[src/rtl/teclado_barrido.sv]
// teclado_barrido: 4x4 keypad scanner with sync, press/release debounce and valid/ack capture
module teclado_barrido #(
   parameter int DIV_SCAN = 50000,
   parameter int DEB_CYC  = 500000
) (
   input  logic       clk,
   input  logic       rst_n,
   input  logic [3:0] fil_in,
   output logic [3:0] col_out,
   output logic [3:0] fil,
   output logic [3:0] col,
   output logic       valid,
   input  logic       ack
);
   localparam int SW = DIV_SCAN > 1 ? $clog2(DIV_SCAN) : 1;
   localparam int DW = DEB_CYC > 1 ? $clog2(DEB_CYC) : 1;
   localparam logic [1:0] SCAN = 2'd0, DEB = 2'd1, HELD = 2'd2;
   logic [3:0] s1, fil_s, cand_fil, cand_col, col_rot;
   logic [1:0] state;
   logic [SW-1:0] scnt;
   logic [DW-1:0] dcnt;
   logic onehot, scan_end, deb_end, capture;
   // decode helpers: single-row detect, counter terminal counts, next column
   always_comb begin
      onehot   = fil_s != 4'd0 && (fil_s & (fil_s - 4'd1)) == 4'd0;
      scan_end = scnt == SW'(DIV_SCAN - 1);
      deb_end  = dcnt == DW'(DEB_CYC - 1);
      col_rot  = {col_out[0], col_out[3:1]};
      capture  = state == DEB && fil_s == cand_fil && deb_end && !valid;
   end
   // two-flop synchroniser for the asynchronous row lines
   always_ff @(posedge clk or negedge rst_n) begin
      if (!rst_n) begin
         s1    <= 4'd0;
         fil_s <= 4'd0;
      end else begin
         s1    <= fil_in;
         fil_s <= s1;
      end
   end
   // scan / debounce / held-until-release sequencer; one counter serves press and release
   always_ff @(posedge clk or negedge rst_n) begin
      if (!rst_n) begin
         state    <= SCAN;
         scnt     <= '0;
         dcnt     <= '0;
         col_out  <= 4'b1000;
         cand_fil <= 4'd0;
         cand_col <= 4'd0;
      end else begin
         case (state)
            SCAN: begin
               if (scan_end) begin
                  scnt <= '0;
                  if (onehot) begin
                     state    <= DEB;
                     cand_fil <= fil_s;
                     cand_col <= col_out;
                  end else col_out <= col_rot;
               end else scnt <= scnt + SW'(1);
            end
            DEB: begin
               if (fil_s != cand_fil) begin
                  state   <= SCAN;
                  col_out <= col_rot;
                  dcnt    <= '0;
                  scnt    <= '0;
               end else if (deb_end) begin
                  state <= HELD;
                  dcnt  <= '0;
               end else dcnt <= dcnt + DW'(1);
            end
            HELD: begin
               if (fil_s != 4'd0) dcnt <= '0;
               else if (deb_end) begin
                  state   <= SCAN;
                  col_out <= col_rot;
                  dcnt    <= '0;
                  scnt    <= '0;
               end else dcnt <= dcnt + DW'(1);
            end
            default: state <= SCAN;
         endcase
      end
   end
   // output register and handshake; a capture only happens with valid low so it outranks ack
   always_ff @(posedge clk or negedge rst_n) begin
      if (!rst_n) begin
         fil   <= 4'd0;
         col   <= 4'd0;
         valid <= 1'b0;
      end else if (capture) begin
         fil   <= cand_fil;
         col   <= cand_col;
         valid <= 1'b1;
      end else if (ack && valid) valid <= 1'b0;
   end
endmodule

[config.mk]
export PLATFORM = ihp-sg13g2
export DESIGN_NAME = teclado_barrido
export DESIGN_NICKNAME = d
export VERILOG_FILES = /design/src/rtl/teclado_barrido.sv
export SDC_FILE = /design/constraint.sdc
export NUM_CORES = 1
export LEC_CHECK = 0
export ABC_AREA = 1
export BUFFER_PORTS_ARGS = -buffer_cell sg13g2_buf_2
export CAP_MARGIN = 30
export CELL_PAD_IN_SITES_DETAIL_PLACEMENT = 1
export CELL_PAD_IN_SITES_GLOBAL_PLACEMENT = 1
export CORE_AREA = 20 20 145 111
export CTS_CLUSTER_DIAMETER = 80
export DETAILED_ROUTE_END_ITERATION = 8
export DIE_AREA = 0 0 165 131
export PLACE_DENSITY_LB_ADDON = 0.1
export SYNTH_ARGS = -nofsm -noshare
export SYNTH_HDL_FRONTEND = slang
export SYNTH_SLANG_ARGS = --single-unit
[constraint.sdc]
create_clock -name clk -period 3.3 [get_ports clk]
set_clock_uncertainty 0.1 [all_clocks]
set_input_delay 0.66 -clock clk [delete_from_list [all_inputs] [get_ports clk]]
set_output_delay 0.66 -clock clk [all_outputs]
set_load 0.01 [all_outputs]
==> reports/results.txt, run 1 <==
Origin of the critical flop-to-flop path = dcnt[10]
Max Freq = 0.495 GHz
DR vias = 2408
Height of the die = 131 um
Later-pin clock latency in the skew report = 0.33 ns
Dominant synthesized flop cell = dfrbpq_1
Register area share after synthesis = 57.9%
RSZ-0062 raised after global routing = false
Vias in the first global route = 2720
# nets final = 392
Internal power = 1.46 mW
Worst r2r path cells = 11
Row count = 23
Synthesized instance count = 336
Top cells by area, synth = dfrbpq_1 58%, o21ai_1 5.8%, nand2_1 4.9%, inv_1 4.9%, nor2_1 3.8%
CTS buffer count = 17
Distinct cells, synth = 26
Gr usage total = 6.37%
Sw Ratio = 14.7%
Max H-tree Level = 4
Failing checks = max-fanout violations
WL/cell = 23.8 um
Share of cells above drive strength 1 = 13.4%
Share of Yosys cell area claimed by the top area cell type = 57.9%
Sequential Power Share = 63.0%
Psw = 0.252 mW
Most common cell after layout, fill and taps aside = dfrbpq_1
Detailed Route Iter0 Violations = 67
Place WS = 1.30 ns
Combinational cell fraction of total power = 1.1%
Hold-critical path depth = 0
Initial antenna violation count = 0
CTS sink cnt = 66
Net Count, Synth = 343
Footprint of the multi-input gates = 2030 um2
Worst path bufs/invs = 4
Die area = 21600 um2
Crit path time final = 2.02 ns
Post-Syn Area = 5590 um2
Cell Chain, Critical Path = inv_1 > nand4_1 > nor4_1 > nand4_1 > o21ai_1 > nand2_2 > inv_2 > buf_1 > buf_1 > nand2_1 > a22oi_1
Status = finished with violations
Final hold vios = 0
Post-DP HPWL = 7120 um
CTS Hold Bufs = 0
Number of synthesized register bits = 66
Commonest non-fill, non-tap cells in the layout = 66 x dfrbpq_1, 64 x inv_1, 38 x nand2_1, 36 x o21ai_1, 29 x nor2_1
Arr. time, crit path = 2.12 ns
Max IR drop VDD = 3300 uV
Final Max Slew Viols = 0
Slew headroom = 87.5%
Period utilisation layout = 61.2%
Crit end category = flop
I/O pin count = 20
Drt pass-1 iters = 4
CTS tree = done
Delay-heaviest family, CP = simple AND/OR/NAND/NOR gates
Largest stage delay, worst path = 0.22 ns
Hold endpoint = fil_s[1]
Routed WL = 9440 um
Final setup margin = 1.28 ns
Die width = 165 um
First-pass GRT wire length = 15900 um
Reg2reg setup slack = 1.28 ns
Worst hold path type = reg -> reg
Yosys warning total = 1
Worst path slowest cell = dfrbpq_1
Clock buffer depth = 2
Reg area = 3230 um2
Syn-to-layout area delta = 12.9%
Vias/cell = 6.07
Root buffer cell = buf_4
Synth Area per Inst = 16.6 um2
CP Class = reg -> reg
N_diodes = 0
Critical path peak fanout = 8
Core ar. = 10900 um2
DRT antenna net count = 0
Tap cell count = 0
Setup violators final = 0
Fin Setup TNS = 0 ns
Power density cells = 272 nW/um2
Post-CTS Setup Bufs = 0
Worst slew pin tran = 0.314 ns
Worst r2r dst = scnt[9]
Largest net degree at the start of global routing = 17
Starting Density = 51.5%
Hold_sp = s1[1]
Synth area leader = dfrbpq_1
Port Buffer Count = 19
GPL Wtd Cong = 0.476
Post-cts resize count = 0
# DRC = 0
Clk slew on worst S/H paths = 0.03 ns
Leakage = 277 nW
Clk network pwr share = 35.8%
Req. time, crit path = 3.40 ns
Fill cell count = 715
MaxCap Viol Count = 0
CP startpoint kind = flop
Max-fanout violation count = 1
Gr ovfl total = 0
through the flow:
stage               power (mW)  cell area [um2]  cells  utilization, %  hold WS [ns]
floorplan                 1.09             5590    336               -        0.0836
global placement          1.11             5840    366            53.8        0.0842
detailed placement        1.11             5840    366            53.8        0.0858
CTS                       1.73             6310    397            58.1        0.0944
global route              1.77             6310    397            58.1        0.0951
finish                    1.71             6310    397            58.1        0.0922
power by group through the flow:
stage                     registers, mW  logic (mW)  clock network [mW]
after global routing               1.08      0.0219               0.668
after floorplan                    1.09     0.00400                   0
after detailed placement           1.09      0.0198                   0
after global placement             1.09      0.0192                   0
after CTS                          1.08      0.0199               0.630
final                              1.08      0.0194               0.614
logic make-up (layout without fill, tap and decap cells):
family	count (synthesis)	count (layout)	share of synthesized area (%)
xor+xnor	3	3	0.779
mux	10	10	3.25
compound gates	63	63	10.6
simple gates	137	137	21.7
flops	66	66	57.9
buf+inv	57	118	5.81
cell usage after synthesis, types with 2 or more instances:
cell type,count
buf_1,4
nor2_2,2
nor2_1,29
nand2_1,38
a22oi_1,4
nand3b_1,2
and2_1,3
dfrbpq_1,66
a21oi_1,21
nor3_1,3
inv_2,2
mux2_1,10
nand2_2,7
nand2b_1,10
o21ai_1,36
nor3_2,5
a221oi_1,2
nor4_1,6
nand4_1,10
inv_1,50
xnor2_1,2
nor2b_1,2
nand3_1,19
per-layer routing:
metal | global-route usage (%) | up-vias | wire length (um)
Metal4 | 0 | 0 | 62
Metal3 | 11.2 | 16 | 4450
Metal2 | 14.5 | 1113 | 4930
Metal1 | - | 1279 | -
Metal5 | 0 | - | 0
area by class of cell:
cell class	instances	area share [%]
flip-flops and latches	66	51.3
multi-input cells	213	32.2
clock buffers	17	6.22
repair buffers	35	4.58
inverters	52	4.55
clock inverters	14	1.21
sequential cells by signal (all words and copies together), names as in the netlist, 4 cells and up:
signal,cells
cand_col,4
cand_fil,4
col,4
col_out,4
dcnt,19
fil,4
fil_s,4
s1,4
scnt,16
worst max-delay path by stage:
stage / start / depth (start not counted) / slack, ns / to
finish: dcnt[10] / 11 / 1.28 / scnt[9]
floorplan: dcnt[1] / 10 / 1.76 / dcnt[18]
CTS: dcnt[11] / 11 / 1.29 / scnt[9]
global placement: dcnt[10] / 11 / 1.42 / scnt[6]
detailed placement: dcnt[10] / 11 / 1.30 / scnt[9]
global route: dcnt[11] / 11 / 1.11 / scnt[9]
(Power assumes the default switching activity.)
==> run 2, diff against run 1 <==
CORE_AREA = 20 20 158 120   (was 20 20 145 111)
DIE_AREA = 0 0 178 140   (was 0 0 165 131)
clock period = 1.8 ns   (was 3.3 ns; I/O delays follow)
==> reports/results.txt, run 2 (same netlist as run 1, synthesis figures left out) <==
Status = finished with violations (unchanged)
Failing checks = max-fanout violations (unchanged)
Slew headroom = 87.2% (was 87.5%)
Fin Setup TNS = 0 ns (unchanged)
Setup violators final = 0 (unchanged)
Critical Path Source = dcnt[10] (unchanged)
Crit path time final = 1.65 ns (was 2.02 ns)
Core ar. = 13000 um2 (was 10900 um2)
Period utilisation layout = 91.9% (was 61.2%)
# DRC = 0 (unchanged)
Clk slew on worst S/H paths = 0.03 ns (about the same)
Drt pass-1 iters = 4 (unchanged)
DRT antenna net count = 0 (unchanged)
Worst path slowest cell = dfrbpq_1 (unchanged)
CTS sink cnt = 66 (unchanged)
Starting Density = 42.9% (was 51.5%)
Max-fanout violation count = 1 (unchanged)
Final Max Slew Viols = 0 (unchanged)
Critical Path Sink = scnt[13] (was scnt[9])
Critical path peak fanout = 8 (unchanged)
I/O pin count = 20 (unchanged)
Worst slew pin tran = 0.320 ns (was 0.314 ns)
Hold_ws = 0.0777 ns (was 0.0922 ns)
N_diodes = 0 (unchanged)
CP most frequent cell = o21ai_1
Fill cell count = 870 (was 715)
# nets final = 413 (was 392)
Cell Chain, Critical Path = inv_1 > nand4_1 > nor4_2 > nand4_1 > buf_2 > o21ai_1 > nand2_2 > inv_4 > buf_1 > o21ai_1 > inv_1 > o21ai_1 (was inv_1 > nand4_1 > nor4_1 > nand4_1 > o21ai_1 > nand2_2 > inv_2 > buf_1 > buf_1 > nand2_1 > a22oi_1)
Gr ovfl total = 0 (unchanged)
Height of the die = 140 um (was 131 um)
Largest stage delay, worst path = 0.21 ns (was 0.22 ns)
Syn-to-layout area delta = 17.3% (was 12.9%)
Power density cells = 482 nW/um2 (was 272 nW/um2)
GPL Wtd Cong = 0.481 (was 0.476)
Die area = 24900 um2 (was 21600 um2)
CP Class = reg -> reg (unchanged)
Max IR drop VDD = 3790 uV (was 3300 uV)
Root buffer cell = buf_4 (unchanged)
Vias/cell = 5.82 (was 6.07)
Worst hold path type = in -> reg (was reg -> reg)
Dpl cell area = 5950 um2 (was 5840 um2)
DR vias = 2431 (was 2408)
Vias in the first global route = 2720 (unchanged)
Initial antenna violation count = 0 (unchanged)
First-pass GRT wire length = 16000 um (was 15900 um)
Dpl cells = 379 (was 366)
WL/cell = 23.5 um (was 23.8 um)
Die width = 178 um (was 165 um)
Tap cell count = 0 (unchanged)
Max H-tree Level = 4 (unchanged)
Most common cell after layout, fill and taps aside = dfrbpq_1 (unchanged)
Biggest register = dcnt (unchanged)
Share of cells above drive strength 1 = 15.1% (was 13.4%)
Leakage = 402 nW (was 277 nW)
Crit end category = flop (unchanged)
CP startpoint kind = flop (unchanged)
Post-route insts no fill = 418 (was 397)
Worst r2r dst = scnt[13] (was scnt[9])
Worst r2r path cells = 12 (was 11)
Fin area = 6550 um2 (was 6310 um2)
Max reg flops = 19 (unchanged)
Max Freq = 0.604 GHz (was 0.495 GHz)
Largest net degree at the start of global routing = 17 (unchanged)
Gr usage total = 5.63% (was 6.37%)
Largest registers = dcnt x19, scnt x16 (unchanged)
Final hold vios = 0 (unchanged)
Commonest non-fill, non-tap cells in the layout = 66 x dfrbpq_1, 64 x inv_1, 38 x nand2_1, 36 x o21ai_1, 28 x nor2_1 (was 66 x dfrbpq_1, 64 x inv_1, 38 x nand2_1, 36 x o21ai_1, 29 x nor2_1)
CTS buffer count = 17 (unchanged)
Pwr Total = 3.16 mW (was 1.71 mW)
Reg2reg setup slack = 0.15 ns (was 1.28 ns)
Routed WL = 9810 um (was 9440 um)
Fin util = 50.3% (was 58.1%)
Clock buffer depth = 2 (unchanged)
Origin of the critical flop-to-flop path = dcnt[10] (unchanged)
MaxCap Viol Count = 0 (unchanged)
CTS tree = done (unchanged)
Post-DP HPWL = 7280 um (was 7120 um)
Place WS = 0.0596 ns (was 1.30 ns)
Later-pin clock latency in the skew report = 0.33 ns (about the same)
Port Buffer Count = 19 (unchanged)
Final setup margin = 0.146 ns (was 1.28 ns)
Req. time, crit path = 1.91 ns (was 3.40 ns)
Detailed Route Iter0 Violations = 71 (was 67)
Row count = 25 (was 23)
Arr. time, crit path = 1.76 ns (was 2.12 ns)
## run 2: cell types whose count changed in the layout (fill, tap and decap cells not counted), moves of 2 or more
cell / previous run / this run
buf_1: 16 / 26
buf_2: 19 / 23
dlygate4sd3_1: 0 / 4
buf_4: 1 / 4
nor4_1: 6 / 4
nor4_2: 0 / 2
## run 2: layout make-up
cell class | instances | area [um2] | share of cell area, %
clock buffers | 17 | 392 | 5.98
inverters | 52 | 290 | 4.43
repair buffers | 56 | 506 | 7.73
flip-flops and latches | 66 | 3230 | 49.3
clock inverters | 14 | 76.2 | 1.16
multi-input cells | 213 | 2050 | 31.3
## run 2: per-layer routing
metal   vias to the layer above  GRT usage, %  routed length [um]
Metal5                        -             0                   0
Metal4                        0             0                   7
Metal3                        3          10.3                4660
Metal2                     1107          12.4                5140
Metal1                     1321             -                   -
## run 2: timing repair
action | CTS | global route
setup buffers | 0 | 4
gates resized for setup | 0 | 7
endpoints found under the setup margin | 0 | 20
endpoints found under the hold margin | 4 | 0
hold buffers | 4 | 0
## run 2: critical path, delay by kind of cell, from the launching register on
| family | cells | cell delay, ns |
|---|---|---|
| AO/OA/AOI/OAI | 3 | 0.31 |
| flip-flops | 1 | 0.21 |
| buffers and inverters | 5 | 0.42 |
| AND/OR/NAND/NOR | 4 | 0.50 |
## run 2: power breakdown
part | total, mW | internal [mW] | switching, mW
clock | 1.14 | 0.692 | 0.443
combinational | 0.0440 | 0.0162 | 0.0277
sequential | 1.98 | 1.98 | 0.00319
## run 2: worst min path at each step
stage | start | slack (ns) | cells past startpoint | end
3_3_place_gp | s1[2] | 0.08 | 0 | fil_s[2]
5_1_grt | ack | 0.05 | 2 | valid
6_report | ack | 0.08 | 2 | valid
4_1_cts | ack | 0.06 | 2 | valid
3_5_place_dp | s1[2] | 0.09 | 0 | fil_s[2]
2_1_floorplan | s1[0] | 0.08 | 0 | fil_s[0]
